`config.mk`:
```
export PLATFORM = asap7
export DESIGN_NAME = neuron_layer_folded_flat
export DESIGN_NICKNAME = d
export VERILOG_FILES = /design/src/rtl/neuron_layer_if.sv /design/src/rtl/neuron_layer_folded.sv /design/src/flat_wrapper.sv
export SDC_FILE = /design/constraint.sdc
export NUM_CORES = 2
export LEC_CHECK = 0
export BUFFER_PORTS_ARGS = -buffer_cell BUFx4_ASAP7_75t_R
export CORE_MARGIN = 1
export CORE_UTILIZATION = 42
export CORNER = WC
export DETAILED_ROUTE_END_ITERATION = 10
export SLEW_MARGIN = 20
export SYNTH_ARGS = -nofsm -noshare
export SYNTH_HDL_FRONTEND = slang
export SYNTH_SLANG_ARGS = --single-unit
```
`constraint.sdc`:
```
# times in ps, capacitances in fF
create_clock -name clk -period 2360 [get_ports clk]
set_input_delay 118 -clock clk [delete_from_list [all_inputs] [get_ports clk]]
set_output_delay 118 -clock clk [all_outputs]
set_load 10 [all_outputs]
```
`src/rtl/neuron_layer_if.sv`:
```
// Handshake bundle for neuron_layer_folded: input vector/weights/bias upstream,
// saturated results downstream, each side with its own valid/ready pair.
interface neuron_layer_if #(
    parameter int INPUT_WIDTH = 3,
    parameter int NUM_NEURONS = 4,
    parameter int DATA_WIDTH  = 16
);
    logic [INPUT_WIDTH-1:0][DATA_WIDTH-1:0]                  a_in;
    logic [NUM_NEURONS-1:0][INPUT_WIDTH-1:0][DATA_WIDTH-1:0] w_in;
    logic [NUM_NEURONS-1:0][DATA_WIDTH-1:0]                  bias;
    logic                                                    in_valid;
    logic                                                    in_ready;
    logic [NUM_NEURONS-1:0][DATA_WIDTH-1:0]                  a_out;
    logic [NUM_NEURONS-1:0]                                  sat_out;
    logic                                                    out_valid;
    logic                                                    out_ready;

    modport master (
        output a_in, w_in, bias, in_valid, out_ready,
        input  in_ready, a_out, sat_out, out_valid
    );

    modport slave (
        input  a_in, w_in, bias, in_valid, out_ready,
        output in_ready, a_out, sat_out, out_valid
    );
endinterface

```
`src/rtl/neuron_layer_folded.sv`:
```
// Time-folded fixed-point fully-connected layer: LANES MACs per neuron per beat,
// Q-format rescale with saturation. Define NEURON_RELU_EN to clamp negative results to 0.
module neuron_layer_folded #(
    parameter int INPUT_WIDTH = 3,
    parameter int NUM_NEURONS = 4,
    parameter int LANES       = 1,
    parameter int DATA_WIDTH  = 16,
    parameter int FRAC_BITS   = 8,
    parameter int ACC_WIDTH   = 48
) (
    input logic           clk,
    input logic           rst,
    neuron_layer_if.slave bus
);
    localparam int BEATS  = (INPUT_WIDTH + LANES - 1) / LANES;
    localparam int BEAT_W = (BEATS > 1) ? $clog2(BEATS) : 1;
    localparam int PROD_W = 2 * DATA_WIDTH;

    localparam logic signed [ACC_WIDTH:0] SAT_MAX =
        {{(ACC_WIDTH + 2 - DATA_WIDTH){1'b0}}, {(DATA_WIDTH - 1){1'b1}}};
    localparam logic signed [ACC_WIDTH:0] SAT_MIN =
        {{(ACC_WIDTH + 2 - DATA_WIDTH){1'b1}}, {(DATA_WIDTH - 1){1'b0}}};

    typedef enum logic [1:0] {
        IDLE,
        ACCUM,
        FINISH,
        OUT
    } state_t;

    state_t                       state;
    logic [BEAT_W-1:0]            beat;
    logic signed [DATA_WIDTH-1:0] a_reg    [INPUT_WIDTH];
    logic signed [DATA_WIDTH-1:0] w_reg    [NUM_NEURONS][INPUT_WIDTH];
    logic signed [DATA_WIDTH-1:0] bias_reg [NUM_NEURONS];
    logic signed [ACC_WIDTH-1:0]  acc      [NUM_NEURONS];

    logic signed [DATA_WIDTH-1:0] lane_a    [LANES];
    logic signed [DATA_WIDTH-1:0] lane_w    [NUM_NEURONS][LANES];
    logic signed [PROD_W-1:0]     lane_prod [NUM_NEURONS][LANES];
    logic signed [ACC_WIDTH-1:0]  beat_sum  [NUM_NEURONS];

    logic signed [ACC_WIDTH:0]    biased [NUM_NEURONS];
    logic signed [ACC_WIDTH:0]    scaled [NUM_NEURONS];
    logic signed [DATA_WIDTH-1:0] result [NUM_NEURONS];
    logic [NUM_NEURONS-1:0]       clamp;

    // Element i belongs to beat i/LANES on lane i%LANES; unmatched lanes stay zero,
    // which is how the padding slots of the final beat contribute nothing.
    always_comb begin
        for (int l = 0; l < LANES; l++) begin
            lane_a[l] = '0;
            for (int n = 0; n < NUM_NEURONS; n++) begin
                lane_w[n][l] = '0;
            end
        end
        for (int i = 0; i < INPUT_WIDTH; i++) begin
            if (beat == BEAT_W'(i / LANES)) begin
                lane_a[i % LANES] = a_reg[i];
                for (int n = 0; n < NUM_NEURONS; n++) begin
                    lane_w[n][i % LANES] = w_reg[n][i];
                end
            end
        end
        for (int n = 0; n < NUM_NEURONS; n++) begin
            beat_sum[n] = '0;
            for (int l = 0; l < LANES; l++) begin
                lane_prod[n][l] = PROD_W'(lane_a[l]) * PROD_W'(lane_w[n][l]);
                beat_sum[n] = beat_sum[n] +
                    {{(ACC_WIDTH - PROD_W){lane_prod[n][l][PROD_W-1]}}, lane_prod[n][l]};
            end
        end
    end

    // One extra bit of headroom keeps the bias add from wrapping before the floor shift.
    always_comb begin
        for (int n = 0; n < NUM_NEURONS; n++) begin
            biased[n] = {acc[n][ACC_WIDTH-1], acc[n]} +
                ({{(ACC_WIDTH + 1 - DATA_WIDTH){bias_reg[n][DATA_WIDTH-1]}}, bias_reg[n]} << FRAC_BITS);
            scaled[n] = biased[n] >>> FRAC_BITS;
            clamp[n]  = 1'b0;
            if (scaled[n] > SAT_MAX) begin
                result[n] = {1'b0, {(DATA_WIDTH - 1){1'b1}}};
                clamp[n]  = 1'b1;
            end else if (scaled[n] < SAT_MIN) begin
                result[n] = {1'b1, {(DATA_WIDTH - 1){1'b0}}};
                clamp[n]  = 1'b1;
            end else begin
                result[n] = scaled[n][DATA_WIDTH-1:0];
            end
`ifdef NEURON_RELU_EN
            if (result[n][DATA_WIDTH-1]) begin
                result[n] = '0;
            end
`endif
        end
    end

    always_ff @(posedge clk) begin
        if (rst) begin
            state         <= IDLE;
            beat          <= '0;
            bus.in_ready  <= 1'b1;
            bus.out_valid <= 1'b0;
            bus.a_out     <= '0;
            bus.sat_out   <= '0;
            for (int n = 0; n < NUM_NEURONS; n++) begin
                acc[n] <= '0;
            end
        end else begin
            case (state)
                IDLE: begin
                    if (bus.in_valid) begin
                        for (int i = 0; i < INPUT_WIDTH; i++) begin
                            a_reg[i] <= bus.a_in[i];
                        end
                        for (int n = 0; n < NUM_NEURONS; n++) begin
                            bias_reg[n] <= bus.bias[n];
                            acc[n]      <= '0;
                            for (int i = 0; i < INPUT_WIDTH; i++) begin
                                w_reg[n][i] <= bus.w_in[n][i];
                            end
                        end
                        beat         <= '0;
                        bus.in_ready <= 1'b0;
                        state        <= ACCUM;
                    end
                end
                ACCUM: begin
                    for (int n = 0; n < NUM_NEURONS; n++) begin
                        acc[n] <= acc[n] + beat_sum[n];
                    end
                    if (beat == BEAT_W'(BEATS - 1)) begin
                        beat  <= '0;
                        state <= FINISH;
                    end else begin
                        beat <= beat + 1'b1;
                    end
                end
                FINISH: begin
                    for (int n = 0; n < NUM_NEURONS; n++) begin
                        bus.a_out[n] <= result[n];
                    end
                    bus.sat_out   <= clamp;
                    bus.out_valid <= 1'b1;
                    state         <= OUT;
                end
                OUT: begin
                    if (bus.out_ready) begin
                        bus.out_valid <= 1'b0;
                        bus.in_ready  <= 1'b1;
                        state         <= IDLE;
                    end
                end
                default: state <= IDLE;
            endcase
        end
    end
endmodule

```
`src/flat_wrapper.sv`:
```
// flat-port wrapper written by rule: the top's interface ports become plain ports
module neuron_layer_folded_flat 
#(
    parameter int INPUT_WIDTH = 3,
    parameter int NUM_NEURONS = 4,
    parameter int LANES       = 1,
    parameter int DATA_WIDTH  = 16,
    parameter int FRAC_BITS   = 8,
    parameter int ACC_WIDTH   = 48
)
  (clk, rst, bus_a_in, bus_w_in, bus_bias, bus_in_valid, bus_out_ready, bus_in_ready, bus_a_out, bus_sat_out, bus_out_valid);
  neuron_layer_if #(.INPUT_WIDTH(INPUT_WIDTH), .NUM_NEURONS(NUM_NEURONS), .DATA_WIDTH(DATA_WIDTH)) bus_i ();
  input logic clk;
  input logic rst;
  input wire logic [$bits(bus_i.a_in)-1:0] bus_a_in;
  input wire logic [$bits(bus_i.w_in)-1:0] bus_w_in;
  input wire logic [$bits(bus_i.bias)-1:0] bus_bias;
  input wire logic [$bits(bus_i.in_valid)-1:0] bus_in_valid;
  input wire logic [$bits(bus_i.out_ready)-1:0] bus_out_ready;
  output wire logic [$bits(bus_i.in_ready)-1:0] bus_in_ready;
  output wire logic [$bits(bus_i.a_out)-1:0] bus_a_out;
  output wire logic [$bits(bus_i.sat_out)-1:0] bus_sat_out;
  output wire logic [$bits(bus_i.out_valid)-1:0] bus_out_valid;
  assign bus_i.a_in = bus_a_in;
  assign bus_i.w_in = bus_w_in;
  assign bus_i.bias = bus_bias;
  assign bus_i.in_valid = bus_in_valid;
  assign bus_i.out_ready = bus_out_ready;
  assign bus_in_ready = bus_i.in_ready;
  assign bus_a_out = bus_i.a_out;
  assign bus_sat_out = bus_i.sat_out;
  assign bus_out_valid = bus_i.out_valid;
  neuron_layer_folded #(.INPUT_WIDTH(INPUT_WIDTH), .NUM_NEURONS(NUM_NEURONS), .LANES(LANES), .DATA_WIDTH(DATA_WIDTH), .FRAC_BITS(FRAC_BITS), .ACC_WIDTH(ACC_WIDTH)) u_core (.clk(clk), .rst(rst), .bus(bus_i));
endmodule
```
---- Word-level counts from Yosys, hierarchy flattened ----
Memories as Yosys holds them, arrays and structs flattened.
Index checks and enable logic that the tools add are counted.
storage, ports and cells
  output and inout bits ................... 70
  bits in writable memories ............... 496
  bits in registers ....................... 74
  memories kept ........................... 4
  logic and storage cells ................. 110
operators by class
  bitwise logic cells ..................... 8
  reductions and logical operators ........ 9
  $lt $le $gt $ge ......................... 8
  multiply operators ...................... 4
  add/subtract/negate cells ............... 9
  muxes and demuxes ....................... 51
  equal/unequal tests ..................... 8
memory list
  name             depth  bits a word  rd ports  clocked after memory_dff  write ports  line                       text
  u_core.acc       4      48           4         0                         4            neuron_layer_folded.sv:36  logic signed [ACC_WIDTH-1:0] acc [NUM_NEURONS];
  u_core.w_reg     4      48           4         0                         4            neuron_layer_folded.sv:34  logic signed [DATA_WIDTH-1:0] w_reg [NUM_NEURONS][INPUT_WIDTH];
  u_core.bias_reg  4      16           4         0                         4            neuron_layer_folded.sv:35  logic signed [DATA_WIDTH-1:0] bias_reg [NUM_NEURONS];
  u_core.a_reg     3      16           3         0                         3            neuron_layer_folded.sv:33  logic signed [DATA_WIDTH-1:0] a_reg [INPUT_WIDTH];
operator list
  operator                                                                           count
  48-bit two-way mux                                                                 8
  48-bit by 24-bit adder with 49-bit output                                          4
  48-bit by 32-bit adder with 48-bit output                                          4
  64-bit two-way mux                                                                 3
  16-bit two-way mux                                                                 11
  41-bit by 16-bit greater-than comparator with 1-bit output, second input constant  4
  41-bit by 16-bit less-than comparator with 1-bit output, second input constant     4
  16-bit by 16-bit multiplier with 32-bit output                                     4
  1-bit two-way mux                                                                  20
  2-bit two-way mux                                                                  5
  1-bit OR                                                                           8
  2-bit case mux with 4 select lines                                                 1
  2-bit == test, second input constant                                               3
  3-bit AND reduction                                                                2
  2-bit nonzero test                                                                 3
  2-bit by 1-bit == test with 1-bit output, second input constant                    2
  2-bit zero test                                                                    2
  2-bit inequality test, second input constant                                       2
  1-bit case mux with 2 select lines                                                 2
  2-bit case mux with 2 select lines                                                 1
  2-bit AND reduction                                                                2
  2-bit by 1-bit adder with 2-bit output, second input constant                      1
  2-bit by 1-bit inequality test with 1-bit output, second input constant            1

---- Longest topological paths before layout ----
  depth in word-level cells ............... 7
  depth in mapped cells ................... 38

---- Worst setup path before layout ----
Ideal clock, no wire load.
  kind .................................... register -> register
  start ................................... register u_core.beat[0]
  end ..................................... memory u_core.acc[3][47]
  arrival ................................. 1892.7 ps
  period minus slack after synthesis ...... 1922.5 ps
  stages on the path, launching flop included .. 35
  required time ........................... 2330.2 ps
  path slack .............................. 437.5 ps
  library setup time ...................... 29.8 ps
  path buffers ............................ 8
  path through ............................ DFFHQNx1 > BUFx6f > NAND2x2 > BUFx3 > BUFx6f > BUFx2 > BUFx2 > BUFx2 > OAI22x1 > BUFx2 > BUFx2 > NAND2x1 > FAx1 > FAx1 > INVx1 > FAx1 > INVx1 > FAx1 > INVx1 > FAx1 > INVx1 > FAx1 > XOR2x2 > NAND2x1 > OR3x1 > OR3x1 > AO21x1 > AO31x2 > AO21x1 > AND5x1 > OR4x1 > AO21x1 > OA211x2 > XNOR2x2 > OAI22x1
RTL lines
  element                 line                        text
  from (decl)             neuron_layer_folded.sv:32   logic [BEAT_W-1:0] beat;
  from (signal assigned)  neuron_layer_folded.sv:137  beat <= beat + 1'b1;
  to (decl)               neuron_layer_folded.sv:36

==> impl_metrics.ini <==
[clock_network]
clk_pin_slew_ps = 24
cts_made_buffers = 39
clk_latency_ps = 137
cts_buffer_depth = 3
clock_sinks = 570
cts_tree = built
clock-root-buffer = BUFx16f
htree_levels = 2
cts_resized = 0
postCtsSetupBuffers = 0

[placed_design]
place_congestion = 0.603
place.port_buffers = 377
postPlaceCellArea_um2 = 1280
place_inst = 11415
hpwl_um = 24400

[timing]
final.setup_skew_ps = 20.4
fmax_mhz = 473
fin_setup_tns_ps = 0
slew_headroom = 0.201
grt_setup_unrepaired = no
maxSlewViolCount = 0
setup_violations = 0
period_share = 0.896
fin_crit_ps = 2115
worst_slew_pin_slew_ps = 256
timing.final.hold_violations = 0

[drt]
route.detailed.drc = 0
m4WireLength_um = 3410
wirelength_um = 30100
viasPerCell = 7.57
ant_nets = 0
m3_length_um = 14600
drt-initial-drc-count = 2064
drt_pass1_iterations = 5
vias = 87221
drt-m2-wl_um = 11700
wl_per_cell_um = 2.61

[yosys]
synth_common_cells = 2198 x INVx1, 1257 x FAx1, 940 x AND2x2
ys_async_sr_fraction = 0
synth-seq-cells = 570
synth_comb_area_leader = adder cells
synth_area_um2 = 1250
yosysTopAreaCell = FAx1
synthCells = 10852
yosys.area.top_type_share = 0.205
synth_xor_area_frac = 0.148
synth_simple_gate_area_frac = 0.221
synth_area_leaders = FAx1 20%, DFFHQNx1 13%, XNOR2x2 9.4%
synth-seq-area-share = 0.133
synth.most_common_cell = INVx1
synthAdderAreaFrac = 0.230
ys_types = 48
synth_nets = 12417
synth_warnings = 2
synth_compound_area_frac = 0.154
synth.avg_cell_area_um2 = 0.116
dominantRegCellSynth = DFFHQNx1

[global_route]
grt-ovfl-total = 0
grt_max_degree = 82
grtUsageTotal = 0.112
grt_pass1_vias = 82393
grt_pass1_wl_um = 46200

[worst_setup_path]
crit_arrival_ps = 2211
critPathBufInv = 8
crit_top_cell = FAx1
worst_ep_required_time_ps = 2455
critical-path-top-delay-family = adder cells
critPathLaunchType = flip-flop
critPathSlowestCell = FAx1
end_kind = flip-flop
setup.worst_path.class = flip-flop to flip-flop
path_max_fanout = 41
slowest_delay_ps = 164

[finish]
final_util = 0.441
final_design_area_no_fill_um2 = 1310
drive_above_1_share = 0.355
antenna_cells = 0
stdcell_count = 11529
area_growth_pct = 4.62
final_nets = 12455

[die]
dieArea_um2 = 3210
start_util = 0.421
num_io_pins = 378
rows = 202
fp.coreArea_um2 = 2980
die_h_um = 56.6
dieWidth_um = 56.6

[hold_path]
hold_path_class = primary input to flip-flop

[outcome]
status = finished clean

[run]
maxCapViolations = 0
worst paths after layout:
path	from	to	slack, ps	depth (start not counted)
setup / recovery	u_core.beat[1]	u_core.acc[0][47]	245	30
hold / removal	bus_w_in[102]	u_core.w_reg[2][38]	24	2
setup reg to reg	u_core.beat[1]	u_core.acc[0][47]	245	30
hold reg to reg	u_core.acc[0][1]	u_core.acc[0][1]	77	1
routing by layer:
layer	vias up	share of wire	track usage
M2	51071	0.39	0.278
M7	-	0	0
M4	273	0.11	0.0315
M1	30869	-	-
M6	0	0	0
M3	5004	0.49	0.225
M5	4	0.013	0.0103
cell usage in the layout (no fill, tap or decap), types with 76 or more instances in the layout:
cell / synthesis / final
OAI21x1: 76 / 76
OA21x2: 357 / 357
OR2x2: 271 / 271
XNOR2x2: 734 / 734
BUFx2: 607 / 169
NOR2x1: 651 / 651
XOR2x2: 414 / 414
FAx1: 1257 / 1257
AND3x1: 198 / 198
AND4x1: 100 / 99
AO21x1: 639 / 638
AND2x2: 940 / 940
MAJx2: 246 / 246
OAI22x1: 213 / 213
OR3x1: 180 / 180
DFFHQNx1: 570 / 565
INVx1: 2198 / 2184
NAND2x1: 594 / 594
BUFx4: 0 / 377
final cells by class:
type                       count  area [µm²]
clock buffer                  52        19.6
clock inverter                20        5.23
fill                       15201        1670
inverter                    2200        96.5
multi-input combinational   7451         945
sequential                   570         166
tap                          608        17.7
timing repair buffer         628        62.0
repair_timing:
item / CTS / global route
hold endpoints to repair: 10 / 0
setup endpoints to repair: 0 / 0
hold buffers: 10 / 0
logic make-up after synthesis:
kind of cell / after synthesis
buffers and inverters: 2831
AO/OA/AOI/OAI: 1693
flip-flops: 570
AND/OR/NAND/NOR: 3100
XOR/XNOR: 1155
adder cells (fa/ha/maj): 1503
stage by stage:
| step | setup slack, ps | hold WS (ps) |
|---|---|---|
| 2_1_floorplan | 438 | 74.3 |
| 3_3_place_gp | 308 | 75.9 |
| 3_5_place_dp | 282 | 77.4 |
| 4_1_cts | 265 | 3.29 |
| 5_1_grt | 169 | 12.1 |
| 6_report | 245 | 24.1 |
Power is left out: the tool's default activity adds up to more than one toggle a clock period on the data nets, which glitch-free logic cannot reach.
